`config.mk`:
```
export PLATFORM = asap7
export DESIGN_NAME = nn_train_sequencer_flat
export DESIGN_NICKNAME = d
export VERILOG_FILES = /design/src/rtl/nn_train_sequencer_if.sv /design/src/rtl/nn_train_sequencer.sv /design/src/flat_wrapper.sv
export SDC_FILE = /design/constraint.sdc
export NUM_CORES = 1
export LEC_CHECK = 0
export ABC_CLOCK_PERIOD_IN_PS = 570
export BUFFER_PORTS_ARGS = -buffer_cell BUFx3_ASAP7_75t_R
export CORE_ASPECT_RATIO = 1.5
export CORE_MARGIN = 1
export CORE_UTILIZATION = 45
export CORNER = TC
export DETAILED_ROUTE_END_ITERATION = 8
export PLACE_DENSITY = 0.65
export SKIP_CTS_REPAIR_TIMING = 1
export SLEW_MARGIN = 0
export SYNTH_ARGS = -nofsm -noshare
export SYNTH_HDL_FRONTEND = slang
export SYNTH_SLANG_ARGS = --single-unit
```
`constraint.sdc`:
```
# times in ps, capacitances in fF
create_clock -name clk -period 570 [get_ports clk]
set_input_delay 28.5 -clock clk [delete_from_list [all_inputs] [get_ports clk]]
set_output_delay 28.5 -clock clk [all_outputs]
set_load 10 [all_outputs]
```
`src/rtl/nn_train_sequencer_if.sv`:
```
// Bundle between the training sequencer (master) and its dataset loader / NN core side (slave).
interface nn_train_sequencer_if #(
  parameter int DATA_W  = 16,
  parameter int ADDR_W  = 2,
  parameter int EPOCH_W = 16
);
  logic                      wr_en;
  logic [ADDR_W-1:0]         wr_addr;
  logic signed [DATA_W-1:0]  wr_x1;
  logic signed [DATA_W-1:0]  wr_x2;
  logic signed [DATA_W-1:0]  wr_t1;
  logic signed [DATA_W-1:0]  wr_t2;
  logic                      start;
  logic                      abort;
  logic                      finish_updating;
  logic                      update_coeff;
  logic signed [DATA_W-1:0]  input_k_1;
  logic signed [DATA_W-1:0]  input_k_2;
  logic signed [DATA_W-1:0]  target_1;
  logic signed [DATA_W-1:0]  target_2;
  logic [ADDR_W-1:0]         sample_idx;
  logic [EPOCH_W-1:0]        epoch_cnt;
  logic                      busy;
  logic                      done;

  modport master (
    input  wr_en, wr_addr, wr_x1, wr_x2, wr_t1, wr_t2, start, abort, finish_updating,
    output update_coeff, input_k_1, input_k_2, target_1, target_2,
           sample_idx, epoch_cnt, busy, done
  );

  modport slave (
    output wr_en, wr_addr, wr_x1, wr_x2, wr_t1, wr_t2, start, abort, finish_updating,
    input  update_coeff, input_k_1, input_k_2, target_1, target_2,
           sample_idx, epoch_cnt, busy, done
  );
endinterface

```
`src/rtl/nn_train_sequencer.sv`:
```
// Steps an NN core through a stored training set for MAX_EPOCH epochs; start->update_coeff 2 cycles,
// finish_updating->next update_coeff 3 cycles; holds each sample until the core reports finish_updating.
module nn_train_sequencer #(
  parameter int DATA_W    = 16,
  parameter int N_SAMPLES = 4,
  parameter int ADDR_W    = 2,
  parameter int EPOCH_W   = 16,
  parameter int MAX_EPOCH = 10000
) (
  input  logic                 clk,
  input  logic                 res,
  nn_train_sequencer_if.master bus
);

  typedef struct packed {
    logic signed [DATA_W-1:0] x1;
    logic signed [DATA_W-1:0] x2;
    logic signed [DATA_W-1:0] t1;
    logic signed [DATA_W-1:0] t2;
  } sample_t;

  typedef enum logic [2:0] {IDLE, SETUP, UPDATE, ADVANCE, DONE} state_t;

  state_t             state;
  sample_t            mem [N_SAMPLES];
  sample_t            rd_sample;
  logic               idle_or_done;
  logic               last_sample;
  logic [EPOCH_W-1:0] epoch_nxt;

  assign idle_or_done = (state == IDLE) || (state == DONE);
  assign last_sample  = (bus.sample_idx == ADDR_W'(N_SAMPLES - 1));
  assign epoch_nxt    = bus.epoch_cnt + EPOCH_W'(1);
  assign rd_sample    = mem[bus.sample_idx];

  // Dataset survives reset so a re-start replays the previously loaded set.
  always_ff @(posedge clk) begin
    if (bus.wr_en && idle_or_done) begin
      mem[bus.wr_addr] <= '{x1: bus.wr_x1, x2: bus.wr_x2, t1: bus.wr_t1, t2: bus.wr_t2};
    end
  end

  always_ff @(posedge clk or posedge res) begin
    if (res) begin
      state            <= IDLE;
      bus.update_coeff <= 1'b0;
      bus.input_k_1    <= '0;
      bus.input_k_2    <= '0;
      bus.target_1     <= '0;
      bus.target_2     <= '0;
      bus.sample_idx   <= '0;
      bus.epoch_cnt    <= '0;
      bus.busy         <= 1'b0;
      bus.done         <= 1'b0;
    end else if (bus.abort) begin
      // Position and presented data are kept so the interrupted point stays visible.
      state            <= IDLE;
      bus.update_coeff <= 1'b0;
      bus.busy         <= 1'b0;
      bus.done         <= 1'b0;
    end else begin
      case (state)
        IDLE, DONE: begin
          if (bus.start) begin
            state          <= SETUP;
            bus.sample_idx <= '0;
            bus.epoch_cnt  <= '0;
            bus.busy       <= 1'b1;
            bus.done       <= 1'b0;
          end
        end
        SETUP: begin
          bus.input_k_1    <= rd_sample.x1;
          bus.input_k_2    <= rd_sample.x2;
          bus.target_1     <= rd_sample.t1;
          bus.target_2     <= rd_sample.t2;
          bus.update_coeff <= 1'b1;
          state            <= UPDATE;
        end
        UPDATE: begin
          if (bus.finish_updating) begin
            bus.update_coeff <= 1'b0;
            state            <= ADVANCE;
          end
        end
        ADVANCE: begin
          // N_SAMPLES is a power of two, so the index wraps naturally.
          bus.sample_idx <= bus.sample_idx + ADDR_W'(1);
          if (last_sample) begin
            bus.epoch_cnt <= epoch_nxt;
            if (epoch_nxt == EPOCH_W'(MAX_EPOCH)) begin
              state    <= DONE;
              bus.busy <= 1'b0;
              bus.done <= 1'b1;
            end else begin
              state <= SETUP;
            end
          end else begin
            state <= SETUP;
          end
        end
        default: begin
          state    <= IDLE;
          bus.busy <= 1'b0;
        end
      endcase
    end
  end

endmodule
```
`src/flat_wrapper.sv`:
```
// flat-port wrapper written by rule: the top's interface ports become plain ports
module nn_train_sequencer_flat 
#(
  parameter int DATA_W    = 16,
  parameter int N_SAMPLES = 4,
  parameter int ADDR_W    = 2,
  parameter int EPOCH_W   = 16,
  parameter int MAX_EPOCH = 10000
)
  (clk, res, bus_wr_en, bus_wr_addr, bus_wr_x1, bus_wr_x2, bus_wr_t1, bus_wr_t2, bus_start, bus_abort, bus_finish_updating, bus_update_coeff, bus_input_k_1, bus_input_k_2, bus_target_1, bus_target_2, bus_sample_idx, bus_epoch_cnt, bus_busy, bus_done);
  nn_train_sequencer_if #(.DATA_W(DATA_W), .ADDR_W(ADDR_W), .EPOCH_W(EPOCH_W)) bus_i ();
  input  logic clk;
  input  logic res;
  input wire logic [$bits(bus_i.wr_en)-1:0] bus_wr_en;
  input wire logic [$bits(bus_i.wr_addr)-1:0] bus_wr_addr;
  input wire logic [$bits(bus_i.wr_x1)-1:0] bus_wr_x1;
  input wire logic [$bits(bus_i.wr_x2)-1:0] bus_wr_x2;
  input wire logic [$bits(bus_i.wr_t1)-1:0] bus_wr_t1;
  input wire logic [$bits(bus_i.wr_t2)-1:0] bus_wr_t2;
  input wire logic [$bits(bus_i.start)-1:0] bus_start;
  input wire logic [$bits(bus_i.abort)-1:0] bus_abort;
  input wire logic [$bits(bus_i.finish_updating)-1:0] bus_finish_updating;
  output wire logic [$bits(bus_i.update_coeff)-1:0] bus_update_coeff;
  output wire logic [$bits(bus_i.input_k_1)-1:0] bus_input_k_1;
  output wire logic [$bits(bus_i.input_k_2)-1:0] bus_input_k_2;
  output wire logic [$bits(bus_i.target_1)-1:0] bus_target_1;
  output wire logic [$bits(bus_i.target_2)-1:0] bus_target_2;
  output wire logic [$bits(bus_i.sample_idx)-1:0] bus_sample_idx;
  output wire logic [$bits(bus_i.epoch_cnt)-1:0] bus_epoch_cnt;
  output wire logic [$bits(bus_i.busy)-1:0] bus_busy;
  output wire logic [$bits(bus_i.done)-1:0] bus_done;
  assign bus_i.wr_en = bus_wr_en;
  assign bus_i.wr_addr = bus_wr_addr;
  assign bus_i.wr_x1 = bus_wr_x1;
  assign bus_i.wr_x2 = bus_wr_x2;
  assign bus_i.wr_t1 = bus_wr_t1;
  assign bus_i.wr_t2 = bus_wr_t2;
  assign bus_i.start = bus_start;
  assign bus_i.abort = bus_abort;
  assign bus_i.finish_updating = bus_finish_updating;
  assign bus_update_coeff = bus_i.update_coeff;
  assign bus_input_k_1 = bus_i.input_k_1;
  assign bus_input_k_2 = bus_i.input_k_2;
  assign bus_target_1 = bus_i.target_1;
  assign bus_target_2 = bus_i.target_2;
  assign bus_sample_idx = bus_i.sample_idx;
  assign bus_epoch_cnt = bus_i.epoch_cnt;
  assign bus_busy = bus_i.busy;
  assign bus_done = bus_i.done;
  nn_train_sequencer #(.DATA_W(DATA_W), .N_SAMPLES(N_SAMPLES), .ADDR_W(ADDR_W), .EPOCH_W(EPOCH_W), .MAX_EPOCH(MAX_EPOCH)) u_core (.clk(clk), .res(res), .bus(bus_i));
endmodule
```
`asap7_excerpts/config.mk`:
```
# Excerpt of asap7/config.mk
# The design's config.mk overrides what is set with ?=.
export DONT_USE_CELLS          = *x1p*_ASAP7* *xp*_ASAP7*
export DONT_USE_CELLS          += SDF* ICG*
export MIN_ROUTING_LAYER       ?= M2
export MIN_CLK_ROUTING_LAYER   ?= M4
export MAX_ROUTING_LAYER       ?= M7
```
`asap7_excerpts/tech.lef`:
```
# Excerpt of asap7/lef/asap7_tech_1x_201209.lef
LAYER M2
  TYPE ROUTING ;
  DIRECTION HORIZONTAL ;
  WIDTH 0.018 ;
  PITCH 0.045 0.036 ;
END M2
LAYER M3
  TYPE ROUTING ;
  DIRECTION VERTICAL ;
  PITCH 0.036 ;
  WIDTH 0.018 ;
END M3
LAYER M4
  TYPE ROUTING ;
  DIRECTION HORIZONTAL ;
  PITCH 0.048 ;
  WIDTH 0.024 ;
END M4
LAYER M5
  TYPE ROUTING ;
  DIRECTION VERTICAL ;
  PITCH 0.048 ;
  WIDTH 0.024 ;
END M5
LAYER M6
  TYPE ROUTING ;
  DIRECTION HORIZONTAL ;
  PITCH 0.064 ;
  WIDTH 0.032 ;
END M6
LAYER M7
  TYPE ROUTING ;
  DIRECTION VERTICAL ;
  PITCH 0.064 ;
  WIDTH 0.032 ;
  TYPE ROUTING ;
  DIRECTION VERTICAL ;
END M7
# Excerpt of asap7/lef/asap7sc7p5t_28_R_1x_220121a.lef
SITE asap7sc7p5t
  CLASS CORE ;
  SIZE 0.054 BY 0.270 ;
END asap7sc7p5t
```
`asap7_excerpts/setRC.tcl`:
```
# Excerpt of asap7/setRC.tcl
# kohm/um and fF/um, for estimates until the routed wires are extracted.
set_layer_rc -layer M2 -resistance 4.62311E-02 -capacitance 1.84542E-01
set_layer_rc -layer M3 -resistance 3.63251E-02 -capacitance 1.53955E-01
set_layer_rc -layer M4 -resistance 2.03083E-02 -capacitance 1.89434E-01
set_layer_rc -layer M5 -resistance 1.93005E-02 -capacitance 1.71593E-01
set_layer_rc -layer M6 -resistance 1.18619E-02 -capacitance 1.76146E-01
set_layer_rc -layer M7 -resistance 1.25311E-02 -capacitance 1.47030E-01
set_wire_rc -signal -resistance 3.23151E-02 -capacitance 1.73323E-01
set_wire_rc -clock -resistance 5.13971E-02 -capacitance 1.44549E-01
```
`asap7_excerpts/cells.lib`:
```
/* Excerpt of the cell library that the flow read, with its values unchanged. Cells: for some kinds
   of gate, the type with the most instances after synthesis of run 1. Some cells of the worst setup
   path after synthesis of run 1 are included. Some of that path's arcs have their delay table, in
   full. Where several tables fit an arc's edges, the slowest sets its delay; tables that set no
   delay on this path are left out. The other tables are samples, cut to their first index points.
   Units and nominal conditions, the same in each file, are given once. Everything else is left out.
   */
/* asap7/lib/NLDM/asap7sc7p5t_AO_RVT_TT_nldm_211120.lib.gz */
library (asap7sc7p5t_AO_RVT_TT_nldm_211120) {
  delay_model : table_lookup;
  capacitive_load_unit (1,ff);
  leakage_power_unit : "1pW";
  time_unit : "1ps";
  voltage_unit : "1V";
  nom_temperature : 25;
  nom_voltage : 0.7;
  operating_conditions (PVT_0P7V_25C) {
    process : 1;
    temperature : 25;
    voltage : 0.7;
  }
  cell (AO21x1_ASAP7_75t_R) {
    area : 0.08748;
    leakage_power () {
      value : 121.333;
    }
    pin (Y) {
      direction : output;
      function : "(A1 * A2) + (B)";
    }
    pin (A1) {
      direction : input;
      capacitance : 0.556025;
    }
    pin (A2) {
      direction : input;
      capacitance : 0.57002;
    }
    pin (B) {
      direction : input;
      capacitance : 0.570737;
    }
  }
}
/* asap7/lib/NLDM/asap7sc7p5t_INVBUF_RVT_TT_nldm_220122.lib.gz */
library (asap7sc7p5t_INVBUF_RVT_TT_nldm_211120) {
  cell (INVx1_ASAP7_75t_R) {
    area : 0.04374;
    leakage_power () {
      value : 51.1588;
    }
    pin (Y) {
      direction : output;
      function : "!A";
    }
    pin (A) {
      direction : input;
      capacitance : 0.619928;
    }
  }
}
/* asap7/lib/NLDM/asap7sc7p5t_OA_RVT_TT_nldm_211120.lib.gz */
library (asap7sc7p5t_OA_RVT_TT_nldm_211120) {
  lu_table_template (delay_template_7x7_x1) {
    variable_1 : input_net_transition;
    variable_2 : total_output_net_capacitance;
  }
  cell (OA211x2_ASAP7_75t_R) {
    area : 0.11664;
    pin (Y) {
      direction : output;
      function : "(A1 * B * C) + (A2 * B * C)";
      timing () {
        related_pin : "B";
        timing_sense : positive_unate;
        timing_type : combinational;
        when : "(A1 * !A2 * C)";
        cell_rise (delay_template_7x7_x1) {
          index_1 ("5, 10, 20, 40, 80, 160, 320");
          index_2 ("1.44, 2.88, 5.76, 11.52, 23.04, 46.08, 92.16");
          values ( \
            "26.8818, 31.0281, 37.9467, 50.1632, 73.3095, 118.95, 209.947", \
            "28.1596, 32.3016, 39.224, 51.4423, 74.5994, 120.24, 211.237", \
            "30.5514, 34.6914, 41.607, 53.8302, 76.9886, 122.632, 213.629", \
            "35.2752, 39.3389, 46.2939, 58.5393, 81.6918, 127.335, 218.341", \
            "41.9264, 46.1961, 53.2508, 65.6439, 88.9359, 134.556, 225.561", \
            "51.2386, 55.7007, 62.8966, 75.3575, 98.6888, 144.629, 235.633", \
            "61.6495, 66.6284, 74.2375, 86.9493, 110.284, 155.894, 247.075" \
          );
        }
      }
    }
    pin (A1) {
      direction : input;
      capacitance : 0.488092;
    }
    pin (A2) {
      direction : input;
      capacitance : 0.516908;
    }
    pin (B) {
      direction : input;
      capacitance : 0.393812;
    }
    pin (C) {
      direction : input;
      capacitance : 0.404454;
    }
  }
}
/* asap7/lib/NLDM/asap7sc7p5t_SEQ_RVT_TT_nldm_220123.lib */
library (asap7sc7p5t_SEQ_RVT_TT_nldm_220123) {
  power_lut_template (passive_power_template_7x1) {
    variable_1 : input_transition_time;
  }
  cell (DFFHQNx1_ASAP7_75t_R) {
    area : 0.2916;
    leakage_power () {
      value : 229.737;
    }
    pin (QN) {
      direction : output;
      function : "IQN";
    }
    pin (CLK) {
      direction : input;
      capacitance : 0.474736;
      internal_power () {
        when : "(!D * !QN)";
        fall_power (passive_power_template_7x1) {
          index_1 ("5, 10, 20");
          values ( \
            "0.573837, 0.570405, 0.564506" \
          );
        }
      }
    }
    pin (D) {
      direction : input;
      capacitance : 0.558822;
    }
    ff (IQN,IQNN) {
      clocked_on : "CLK";
      next_state : "!D";
    }
  }
}
/* asap7/lib/NLDM/asap7sc7p5t_SIMPLE_RVT_TT_nldm_211120.lib.gz */
library (asap7sc7p5t_SIMPLE_RVT_TT_nldm_211120) {
  lu_table_template (delay_template_7x7_x1) {
    variable_1 : input_net_transition;
    variable_2 : total_output_net_capacitance;
  }
  cell (NOR2x1_ASAP7_75t_R) {
    area : 0.08748;
    leakage_power () {
      value : 82.0628;
    }
    pin (Y) {
      direction : output;
      function : "(!A * !B)";
    }
    pin (A) {
      direction : input;
      capacitance : 1.00136;
    }
    pin (B) {
      direction : input;
      capacitance : 1.01718;
    }
  }
  cell (OR4x1_ASAP7_75t_R) {
    area : 0.10206;
    pin (Y) {
      direction : output;
      function : "(A) + (B) + (C) + (D)";
      timing () {
        related_pin : "C";
        timing_sense : positive_unate;
        timing_type : combinational;
        cell_fall (delay_template_7x7_x1) {
          index_1 ("5, 10, 20, 40, 80, 160, 320");
          index_2 ("0.72, 1.44, 2.88, 5.76, 11.52, 23.04, 46.08");
          values ( \
            "35.9731, 40.037, 46.6531, 57.6871, 77.3839, 115.103, 189.812", \
            "37.0221, 41.0928, 47.6996, 58.7343, 78.4318, 116.153, 190.878", \
            "39.0437, 43.1296, 49.7185, 60.7637, 80.4681, 118.192, 192.902", \
            "42.902, 46.9748, 53.553, 64.5761, 84.3151, 121.999, 196.723", \
            "48.9047, 53.1594, 59.9944, 71.2785, 91.1183, 128.847, 203.599", \
            "57.799, 62.252, 69.3914, 80.9664, 101.113, 139.253, 214.079", \
            "72.4638, 77.395, 85.0351, 97.0847, 117.632, 155.857, 231.049" \
          );
        }
      }
    }
    pin (A) {
      direction : input;
      capacitance : 0.596175;
    }
    pin (B) {
      direction : input;
      capacitance : 0.551855;
    }
    pin (C) {
      direction : input;
      capacitance : 0.547777;
    }
    pin (D) {
      direction : input;
      capacitance : 0.567232;
    }
  }
}
```
# Yosys cells after proc, flatten, opt, wreduce, memory -nomap -nowiden

Memory sizes are Yosys's and may differ from the RTL's. A register that Yosys moved wholly into a read port is not among the register bits.
Cells that the tools add are included.
Widths: inputs -> output; s select.

Flip-flop bits (word level): 24
Latch bits: 0
Memory bits (writable): 256
ROM bits: 0
Bits of input ports: 72
Output and inout port bits: 85
Memories kept: 1

Add/subtract/negate cells: 2
$mul: 0
Div/mod/pow operators: 0
Order comparisons: 0
Eq/ne operators: 13
Shifts and indexed selects: 0
Muxes and demuxes: 26
Bitwise gates (word level): 1
Reductions and logical operators: 15

Memory list:

| memory     | words | bits a word | rd ports | clocked after memory_dff | wr ports | line                     | text |
|---|---|---|---|---|---|---|---|
| u_core.mem | 4     | 64          | 1        | 1                        | 1        | nn_train_sequencer.sv:25 | `sample_t mem [N_SAMPLES];` |

Operator list:

| kind                  | number |
|---|---|
| $mux 16               | 2 |
| $pmux 16 s2           | 1 |
| $add 16x1->16 const B | 1 |
| $eq 16x14->1 const B  | 1 |
| $mux 3                | 5 |
| $mux 1                | 12 |
| $pmux 3 s4            | 1 |
| $reduce_and 4->1      | 3 |
| $eq 3x2->1 const B    | 2 |
| $ne 3x2->1 const B    | 2 |
| $ne 3x3->1 const B    | 2 |
| $reduce_and 2->1      | 3 |
| $reduce_bool 3->1     | 2 |
| $ne 2x1->1 const B    | 2 |
| $pmux 1 s2            | 2 |
| $pmux 2 s2            | 1 |
| $reduce_or 2->1       | 2 |
| $eq 3x1->1 const B    | 1 |
| $eq 3x3->1 const B    | 1 |
| $logic_not 3->1       | 1 |
| $pmux 1 s3            | 1 |
| $reduce_and 3->1      | 1 |
| $add 2x1->2 const B   | 1 |
| $eq 2x2->1 const B    | 1 |
| 6 further kinds       | 6 |

# Depth between registers and ports, before layout

Gate-level depths: netlist of run 1.

Depth after elaboration: 6
Gate-level depth with buffers: 8
Depth with buffers taken out: 6

# Least setup slack after synthesis of run 1

OpenSTA, ideal clock, no wires.

Path type: register to register
Start point: register, netlist name u_core.bus.epoch_cnt[4]
End point: register, netlist name u_core.bus.done
Setup time: 19.9 ps
Data arrival time: 306.6 ps
Data required time: 550.1 ps
Slack: 243.5 ps
Stages on the path, launching flop included: 8
Cell sequence: DFFASRHQNx1 > BUFx6f > OR4x1 > OR4x2 > OA21x2 > OR5x1 > OAI21x1 > OA211x2

Cells in the longest elaborated chain, start to end: 4

Ends and longest elaborated chain:

| element                    | line                     | text |
|---|---|---|
| $add 16x1->16              | nn_train_sequencer.sv:33 | `assign epoch_nxt = bus.epoch_cnt + EPOCH_W'(1);` |
| $eq 16x14->1               | nn_train_sequencer.sv:91 | `if (epoch_nxt == EPOCH_W'(MAX_EPOCH)) begin` |
| $ne 3x2->1 (no line)       | -                        |  |
| $reduce_and 4->1 (no line) | -                        |  |

No other way between the ends.
A chain may end at the register's enable or synchronous reset.

# Cells and area after synthesis of run 1, for the excerpt's cell types

Instances and area:

| cell             | number | area of all instances (um^2) |
|---|---|---|
| AO21x1           | 270    | 23.620 |
| NOR2x1           | 260    | 22.745 |
| DFFHQNx1         | 256    | 74.650 |
| INVx1            | 222    | 9.710 |
| OA211x2          | 131    | 15.280 |
| OR4x1            | 7      | 0.714 |
| other types (29) | 553    | 74.941 |
| total            | 1,699  | 221.660 |

# Worst setup path after synthesis of run 1, arc by arc

OpenSTA, ideal clock, no wires.

Path type: register to register
Clock arrival at the launching flip-flop: 0.0 ps

Arcs:

| cell        | pins      | edge in and out | input slew (ps) | output load (fF) | arc delay (ps) |
|---|---|---|---|---|---|
| DFFASRHQNx1 | CLK to QN | rise to fall    | 0.0             | 1.20             | 54.5 |
| BUFx6f      | A to Y    | fall to fall    | 25.6            | 7.67             | 26.5 |
| OR4x1       | C to Y    | fall to fall    | 13.8            | 1.62             | 42.7 |
| OR4x2       | B to Y    | fall to fall    | 20.5            | 4.42             | 55.1 |
| OA21x2      | A2 to Y   | fall to fall    | 28.0            | 1.04             | 29.7 |
| OR5x1       | C to Y    | fall to fall    | 10.9            | 2.94             | 56.4 |
| OAI21x1     | A2 to Y   | fall to rise    | 32.0            | 0.39             | 14.8 |
| OA211x2     | B to Y    | rise to rise    | 15.6            | 0.56             | 27.0 |

Data arrival time: 306.6 ps
Data required time: 550.1 ps
Slack: 243.5 ps

==> flow_summary.json, run 1 <==
{
  "outcome": "finished, violations left",
  "violations": "max-slew violations",
  "maxCapViolCount": 0,
  "gp_congestion": 0.544,
  "io_buffers": 156,
  "startpoint_type": "flip-flop",
  "final_hold_viol_count": 0,
  "via_count": 15489,
  "worstPathRequired_ps": 636,
  "vdd_drop_max_v": 0.00529,
  "syn_to_final_growth_pct": 19.6,
  "reg2regPathDepth": 6,
  "final_nets": 2194,
  "clkSlewWorstSetupHoldPaths_ps": 19,
  "wl_mm": 4.48,
  "die-height_um": 29.2,
  "p_per_area_nw_per_um2": 11900,
  "rows": 100,
  "drive_above_1_share_pct": 32.6,
  "dp_hpwl_mm": 2.68,
  "synth.avg_cell_area_um2": 0.130,
  "utilization_pct": 54.3,
  "n_antenna_cell": 0,
  "clk_path_buf_depth": 3,
  "max-slew-margin-rel_pct": -8.96,
  "worstReg2RegEnd": "u_core.bus.target_2[12]",
  "start_util_pct": 45.4,
  "fin_tns_setup_ps": 0,
  "rsz0062_at_grt": "false",
  "synth_area_um2": 222,
  "grt_overflow": 0,
  "viasPerCell": 6.64,
  "fin_crit_ps": 429,
  "ys_types": 35,
  "slew_viol_final": 62,
  "core_um2": 488,
  "ff2ff_setup_slack_ps": 141,
  "drt-m2-wl_mm": 1.78,
  "yosysWarnings": 1,
  "clockRootBuffer": "BUFx8",
  "ant_nets": 0,
  "power_w": 0.00316,
  "crit_start": "u_core.bus.sample_idx[0]",
  "grt_pass1_vias": 13302,
  "grt_max_degree": 172,
  "firstDrtPassIters": 4,
  "critPathArrivalTime_ps": 495,
  "power.leakage_nw": 207,
  "drt_iter0_markers": 387,
  "die_w_um": 20.1,
  "fin_crit_sh_pct": 75.3,
  "die_area_um2": 587,
  "postSynthCellCount": 1699,
  "h-tree-depth": 1,
  "grt_pass1_wl_mm": 6.78,
  "numClockSinks": 344,
  "cts_buffers": 18,
  "clock_skew_ps": 9.19,
  "setup_viol": 0,
  "worst_hold_slack_ps": 4.78,
  "fill_cells": 2656,
  "dr_wl_m4_um": 325,
  "clk_latency_ps": 90,
  "synth_seq_area_share_pct": 48.7,
  "fin_area_um2": 265,
  "grt_use_total_pct": 8.73,
  "crit_fanout": 171,
  "r2r_start": "u_core.bus.sample_idx[0]",
  "ys_ff_latch": 344,
  "hp-class": "in -> async",
  "tightest_slew_ps": 349,
  "critical_path.endpoint_type": "flip-flop",
  "critPathKind": "reg -> reg",
  "max_freq_mhz": 2330,
  "dpl_cell_area_um2": 238,
  "io_pins": 157,
  "drcViolationCount": 0,
  "wl_m3_mm": 2.27,
  "wl_per_cell_um": 1.92,
  "cts_tree": "done"
}
through the flow:
step / cells / setup WS, ps
finish: 2334 / 141
global route: 2334 / 153
detailed placement: 2037 / 204
floorplan: 1786 / 244
global placement: 2037 / 211
CTS: 2069 / 179
where the power goes:
part	switching (W)	internal, W	total [W]
clock	0.000243	0.000279	0.000522
sequential	0.000159	0.00109	0.00125
combinational	0.000743	0.000647	0.00139
per-layer routing:
metal,part of all wire [%],global-route usage (%),vias up
M1,-,-,6274
M2,40,20.1,8529
M3,51,18.3,597
M4,7.3,2.28,89
M5,2.3,1.81,0
M6,0,0,0
M7,0,0,-
worst max-delay path: stages (launching register included):
cell and delay, ps:
DFFASRHQNx1 73, BUFx10 44, BUFx6f 87, NAND2x1 22, OA211x2 29, OR3x1 16
OA21x2 21
cell usage after synthesis (all sizes together):
cell type,instances,area share [%]
OA33,1,0.066
AO22,1,0.059
AND3,11,0.43
AOI211,1,0.079
DFFHQN,256,34
AO32,2,0.11
NAND3,1,0.072
OAI22,1,0.066
XOR2,1,0.072
AO21,270,11
TIEHI,1,0.020
AND2,4,0.16
AND5,1,0.053
AOI21,3,0.16
BUF,124,4.1
OAI21,11,0.58
AO221,1,0.066
OR5,1,0.053
INV,222,4.4
OR3,74,2.9
DFFASRHQN,88,15
NOR2,261,10
NOR3,3,0.22
XNOR2,3,0.22
OR2,6,0.24
OR4,8,0.37
AND4,3,0.14
OA211,131,6.9
OA21,74,3.4
NAND2,135,5.3
kinds of logic (layout without fill, tap and decap cells):
family / after synthesis / count (layout) / share of synthesized area (%)
DFF: 344 / 344 / 48.7
xor gates and xnor gates: 4 / 4 / 0.289
buffers and inverters: 346 / 694 / 8.52
AOI/OAI and AO/OA: 496 / 496 / 22.1
and+or+nand+nor: 508 / 508 / 20.3
other: 1 / 88 / 0.0197
sequential cells by signal, indices dropped and copies added, names as in the netlist:
name and cells:
u_core.bus.busy 1, u_core.bus.input_k_2 16, u_core.bus.sample_idx 2, u_core.bus.input_k_1 16
u_core.bus.update_coeff 1, u_core.bus.target_2 16, u_core.bus.target_1 16, u_core.state 3
u_core.mem 256, u_core.bus.done 1, u_core.bus.epoch_cnt 16
worst max-delay path by stage:
stage | slack (ps) | end
2_1_floorplan | 244 | u_core.bus.done
3_3_place_gp | 211 | u_core.bus.done
3_5_place_dp | 204 | u_core.bus.done
4_1_cts | 179 | bus_sample_idx[1]
5_1_grt | 153 | u_core.bus.target_2[12]
6_report | 141 | u_core.bus.target_2[12]
cell type report:
| class | instances | area [um^2] | share of cell area, % |
|---|---|---|---|
| inverters | 222 | 9.75 | 3.68 |
| well taps | 200 | 5.83 | 2.20 |
| flip-flops and latches | 344 | 108 | 40.7 |
| repair buffers | 440 | 35.1 | 13.2 |
| multi-input cells | 1008 | 94.7 | 35.7 |
| tie cells | 88 | 3.85 | 1.45 |
| clock buffers | 28 | 7.49 | 2.83 |
| clock inverters | 4 | 0.306 | 0.116 |
layout by cell type (no fill, tap or decap), drive strengths merged, types with 74 or more instances in the layout:
master     count
TIEHI         88
DFFHQN       256
BUF          468
INV          226
AO21         270
OA211        131
NOR2         261
OR3           74
NAND2        135
OA21          74
DFFASRHQN     88
Power figures use the tool's default switching activity.
==> run 2, diff against run 1 <==
ABC_CLOCK_PERIOD_IN_PS = 410   (was 570)
clock period = 410 ps   (was 570 ps; I/O delays follow)
==> run 2 against run 1 <==
- the flow still finishes with violations (max-slew violations)
- maximum frequency grew 9.6%
- register-to-register slack got worse by 120 ps
- critical endpoint is now u_core.bus.input_k_1[14]
- first-iteration DRC count shrank 2.6%
- combinational power is 39% higher
- sequential share of layout area fell by 0.27 points
- hold slack worse by 1.5 ps
- cell count increased by 0.77%
==> flow_summary.json, run 2 (same netlist as run 1, synthesis figures left out) <==
{
  "grt_pass1_wl_mm": 6.73,
  "clockRootBuffer": "BUFx8",
  "die_w_um": 20.1,
  "critical_path.top_delay_family": "compound AO/OA/AOI/OAI gates",
  "clock_skew_ps": 9.59,
  "io_pins": 157,
  "slowest_delay_ps": 91,
  "drt-m2-wl_mm": 1.80,
  "cts_buffers": 19,
  "critPathArrivalTime_ps": 475,
  "vdd_drop_max_v": 0.00526,
  "critPathKind": "reg -> reg",
  "via_count": 15536,
  "grt_pass1_vias": 13343,
  "final_nets": 2211,
  "rows": 100,
  "h-tree-depth": 1,
  "violations": "max-slew violations",
  "fill_cells": 2557,
  "final_hold_viol_count": 0,
  "drt_iter0_markers": 377,
  "largest_reg_flops": 256,
  "layout_common_cells": "275 x BUFx2, 270 x AO21x1, 260 x NOR2x1",
  "min_from": "bus_wr_x1[1]",
  "outcome": "finished, violations left",
  "ff_latch_area_um2": 108,
  "max-slew-margin-rel_pct": -6.12,
  "wl_per_cell_um": 1.87,
  "ff2ff_setup_slack_ps": 18,
  "reg2regPathDepth": 4,
  "numClockSinks": 344,
  "fin_crit_ps": 392,
  "viasPerCell": 6.61,
  "fin_crit_sh_pct": 95.5,
  "p_per_area_nw_per_um2": 16400,
  "final_common_cell": "BUFx2",
  "wl_mm": 4.41,
  "grt_use_total_pct": 8.63,
  "dr_wl_m4_um": 312,
  "tightest_slew_ps": 340,
  "cp_cell_sequence": "BUFx6f -> OA211x2 -> OR3x1 -> OA21x2",
  "hp-class": "in -> reg",
  "die-height_um": 29.2,
  "rsz0062_at_grt": "false",
  "drive_above_1_share_pct": 33.2,
  "firstDrtPassIters": 3,
  "die_area_um2": 587,
  "r2r_start": "u_core.bus.sample_idx[0]",
  "drcViolationCount": 0,
  "gp_congestion": 0.535,
  "wl_m3_mm": 2.20,
  "cts_tree": "done",
  "crit_slowest_cell": "DFFASRHQNx1",
  "fin_tns_setup_ps": 0,
  "highest_layer": "M5",
  "clk_latency_ps": 90,
  "power_w": 0.00437,
  "clkSlewWorstSetupHoldPaths_ps": 19,
  "grt_max_degree": 96,
  "syn_to_final_growth_pct": 20.4,
  "max_freq_mhz": 2550,
  "crit_fanout": 95,
  "io_buffers": 156,
  "worstPathRequired_ps": 493,
  "clk_path_buf_depth": 3,
  "crit_start": "u_core.bus.sample_idx[0]",
  "ant_nets": 0,
  "core_um2": 488,
  "grt_overflow": 0,
  "multi_input_area_um2": 94.7,
  "worstReg2RegEnd": "u_core.bus.input_k_1[14]",
  "start_util_pct": 45.4,
  "dp_hpwl_mm": 2.65,
  "slew_viol_final": 31,
  "worstHoldPathCells": 5,
  "startpoint_type": "flip-flop",
  "power.leakage_nw": 210,
  "min_to": "u_core.mem[1][49]",
  "setup_viol": 0,
  "maxCapViolCount": 0,
  "n_antenna_cell": 0,
  "path_buf_inv": 1,
  "top_register": "u_core.mem",
  "critical_path.endpoint_type": "flip-flop"
}
[run 2: cell count changes in the layout (fill, tap and decap cells not counted), sizes merged]
cell     change
BUF         +14
CKINVDC      +1
INV          +3
[run 2: final cells by class]
class / instances / area share [%]
sequential: 344 / 40.5
timing repair buffer: 456 / 13.8
tie: 88 / 1.44
tap: 200 / 2.19
multi-input combinational: 1008 / 35.5
clock inverter: 8 / 0.388
clock buffer: 26 / 2.55
inverter: 222 / 3.66
[run 2: worst max-delay path by stage]
stage	end	slack, ps	cells past startpoint
floorplan	u_core.bus.done	84	7
global placement	u_core.bus.done	76	6
detailed placement	u_core.bus.done	72	6
CTS	bus_sample_idx[1]	52	3
global route	bus_sample_idx[1]	41	3
finish	u_core.bus.input_k_1[14]	18	4
[run 2: power by group]
part / internal (W) / switching [W]
Combinational: 0.000898 / 0.00103
Clock: 0.000360 / 0.000356
Sequential: 0.00151 / 0.000214
Total: 0.00277 / 0.00160
[run 2: layer usage]
metal | vias to the layer above | global-route usage [%]
M7 | - | 0
M6 | 0 | 0
M5 | 0 | 2.12
M4 | 84 | 2.18
M3 | 631 | 17.4
M2 | 8512 | 20.4
M1 | 6309 | -
[run 2: worst reg2reg max path, stage by stage (launching register included)]
cell and delay [ps]:
DFFASRHQNx1 91, BUFx6f 49, OA211x2 189, OR3x1 34, OA21x2 20
[run 2: stage by stage]
step	utilization, %	setup WS [ps]	hold slack [ps]	area, um^2	cells
2_1_floorplan	-	83.5	28.7	225	1786
3_3_place_gp	49.0	75.6	44.2	239	2047
3_5_place_dp	49.0	71.6	44.1	239	2047
4_1_cts	50.6	51.6	-57.4	247	2081
5_1_grt	54.6	41.2	0.0509	267	2352
6_report	54.6	18.3	3.32	267	2352
==> run 3, diff against run 2 <==
ABC_AREA = 1   (was unset)
==> run 3 against run 2 <==
- the flow now finishes without violations
- largest power group unchanged
- global-route usage grew 0.25 points
- clock power shrank 3.4%
- power up 18%
- setup slack improved by 32 ps
==> flow_summary.json, run 3 <==
{
  "outcome": "finished clean",
  "cts_buffers": 18,
  "maxCapViolCount": 0,
  "yosysTopAreaCell": "DFFHQNx1",
  "synth_area_leaders": "DFFHQNx1 34%, AO21x1 21%, NOR2x1 16%",
  "worst_slack_ps": 50.0,
  "die_area_um2": 580,
  "grt_busiest_layer": "M2",
  "synth_area_um2": 219,
  "top_register": "u_core.mem",
  "m2_usage_pct": 20.7,
  "h-tree-depth": 1,
  "clk_path_buf_depth": 3,
  "hp-class": "in -> reg",
  "crit_fanout": 128,
  "wl_mm": 4.46,
  "fin_tns_setup_ps": 0,
  "final_nets": 2164,
  "dr_wl_m4_um": 322,
  "max_freq_mhz": 2780,
  "drt-m2-wl_mm": 1.81,
  "cp_cell_sequence": "BUFx6f -> AO21x1 -> AO21x1 -> AND3x1 -> NOR2x1",
  "crit_slowest_cell": "DFFASRHQNx1",
  "vdd_drop_max_v": 0.00583,
  "wl_per_cell_um": 1.94,
  "drive_above_1_share_pct": 24.8,
  "firstDrtPassIters": 4,
  "fin_crit_ps": 360,
  "pre_cts_ws_ps": 99.6,
  "grt_use_m3_pct": 18.6,
  "final_common_cell": "AO21x1",
  "critPathArrivalTime_ps": 425,
  "gp_congestion": 0.536,
  "ys_ff_latch": 344,
  "viasPerCell": 6.62,
  "grt_max_degree": 129,
  "tightest_slew_ps": 320,
  "drcViolationCount": 0,
  "io_pins": 157,
  "numClockSinks": 344,
  "n_antenna_cell": 0,
  "grt_pass1_wl_mm": 6.79,
  "die_w_um": 20.0,
  "ys_async_sr_fraction_pct": 25.6,
  "dp_hpwl_mm": 2.62,
  "ys_types": 26,
  "rsz0062_at_grt": "false",
  "grt_use_total_pct": 8.88,
  "synth_ff_type": "DFFHQNx1",
  "synth.most_common_cell": "AO21x1",
  "layout_common_cells": "517 x AO21x1, 411 x NOR2x1, 274 x BUFx2",
  "wl_m3_mm": 2.24,
  "drt_iter0_markers": 308,
  "utilization_pct": 55.0,
  "power.leakage_nw": 205,
  "grt_overflow": 0,
  "clock_skew_ps": 7.47,
  "rows": 99,
  "max-slew-margin-rel_pct": 0.103,
  "critical_path.top_delay_family": "flip-flops",
  "startpoint_type": "flip-flop",
  "core_um2": 479,
  "via_count": 15240,
  "p_per_area_nw_per_um2": 19500,
  "cts_tree": "done",
  "synth.avg_cell_area_um2": 0.133,
  "die-height_um": 29.0,
  "io_buffers": 156,
  "setup_viol": 0,
  "clk_latency_ps": 87,
  "slowest_delay_ps": 87,
  "ant_nets": 0,
  "final_hold_viol_count": 0,
  "path_buf_inv": 1,
  "critPathKind": "reg -> reg",
  "postSynthCellCount": 1650,
  "critical_path.endpoint_type": "flip-flop",
  "clkSlewWorstSetupHoldPaths_ps": 21,
  "grt_pass1_vias": 13098,
  "fin_crit_sh_pct": 87.8,
  "worstPathRequired_ps": 475,
  "yosysWarnings": 1,
  "start_util_pct": 45.6,
  "syn_to_final_growth_pct": 20.5,
  "power_w": 0.00515,
  "clockRootBuffer": "BUFx8",
  "use_m4_pct": 2.02,
  "crit_top_cell": "AO21x1",
  "yosys.area.top_type_share_pct": 34.1,
  "synth_seq_area_share_pct": 49.4,
  "slew_viol_final": 0,
  "synth_common_cells": "517 x AO21x1, 411 x NOR2x1, 256 x DFFHQNx1",
  "largest_reg_flops": 256
}
## run 3: changes by cell type after synthesis, sizes merged, moves of 7 or more
cell,previous run,this run
AO32,2,9
AND3,11,78
OA21,74,3
INV,222,104
NOR2,261,418
OR4,8,0
NAND2,135,21
AO21,270,518
OR3,74,0
BUF,124,115
OA211,131,0
## run 3: power breakdown
part / switching [W] / internal, W
Clock: 0.000332 / 0.000359
Sequential: 0.000288 / 0.00181
Combinational: 0.00124 / 0.00112
Total: 0.00186 / 0.00329
## run 3: tightest hold or removal path, delay by kind of cell
kind	cells	cell delay [ps]
compound gates	1	21
buf+inv	4	67
## run 3: cells by family (layout without fill, tap and decap cells)
kind of cell | count (synthesis) | after routing | share of synthesized area (%)
XOR/XNOR | 6 | 6 | 0.440
flip-flops | 344 | 344 | 49.4
other | 1 | 88 | 0.0200
buffers and inverters | 219 | 586 | 6.00
AND/OR/NAND/NOR | 534 | 534 | 21.9
AO/OA/AOI/OAI | 546 | 546 | 22.2
## run 3: final timing paths
check | from | end | slack (ps) | cells after the start
max | u_core.bus.sample_idx[0] | u_core.bus.target_1[4] | 50 | 5
min | bus_wr_t2[11] | u_core.mem[3][11] | 4 | 5
max reg2reg | u_core.bus.sample_idx[0] | u_core.bus.target_1[4] | 50 | 5
min reg2reg | u_core.bus.busy | u_core.bus.busy | 57 | 1
max in group asynchronous | res | u_core.bus.target_1[10] | 277 | 6
min in group asynchronous | res | u_core.bus.input_k_2[12] | 18 | 5
## run 3: final cells by class
type,instances,area (um^2)
clock buffers,29,7.09
clock inverters,3,0.219
fillers,2542,216
inverters,104,4.67
multi-input cells,1086,97.5
flip-flops and latches,344,108
well taps,198,5.77
tie cells,88,3.85
repair buffers,450,36.5
## run 3: per-stage QoR
step / std cells / hold WS (ps) / instance area [um^2]
after global placement: 1999 / 43.1 / 237
after floorplan: 1737 / 19.5 / 222
after global routing: 2302 / 0.726 / 264
after detailed placement: 1999 / 43.1 / 237
final: 2302 / 4.48 / 264
after CTS: 2031 / -54.6 / 244
## run 3: routing by layer
layer  vias to the layer above  part of all wire, %
M4                          87                  7.2
M2                        8310                   41
M5                           0                  1.9
M3                         657                   50
M7                           -                    0
M6                           0                    0
M1                        6186                    -
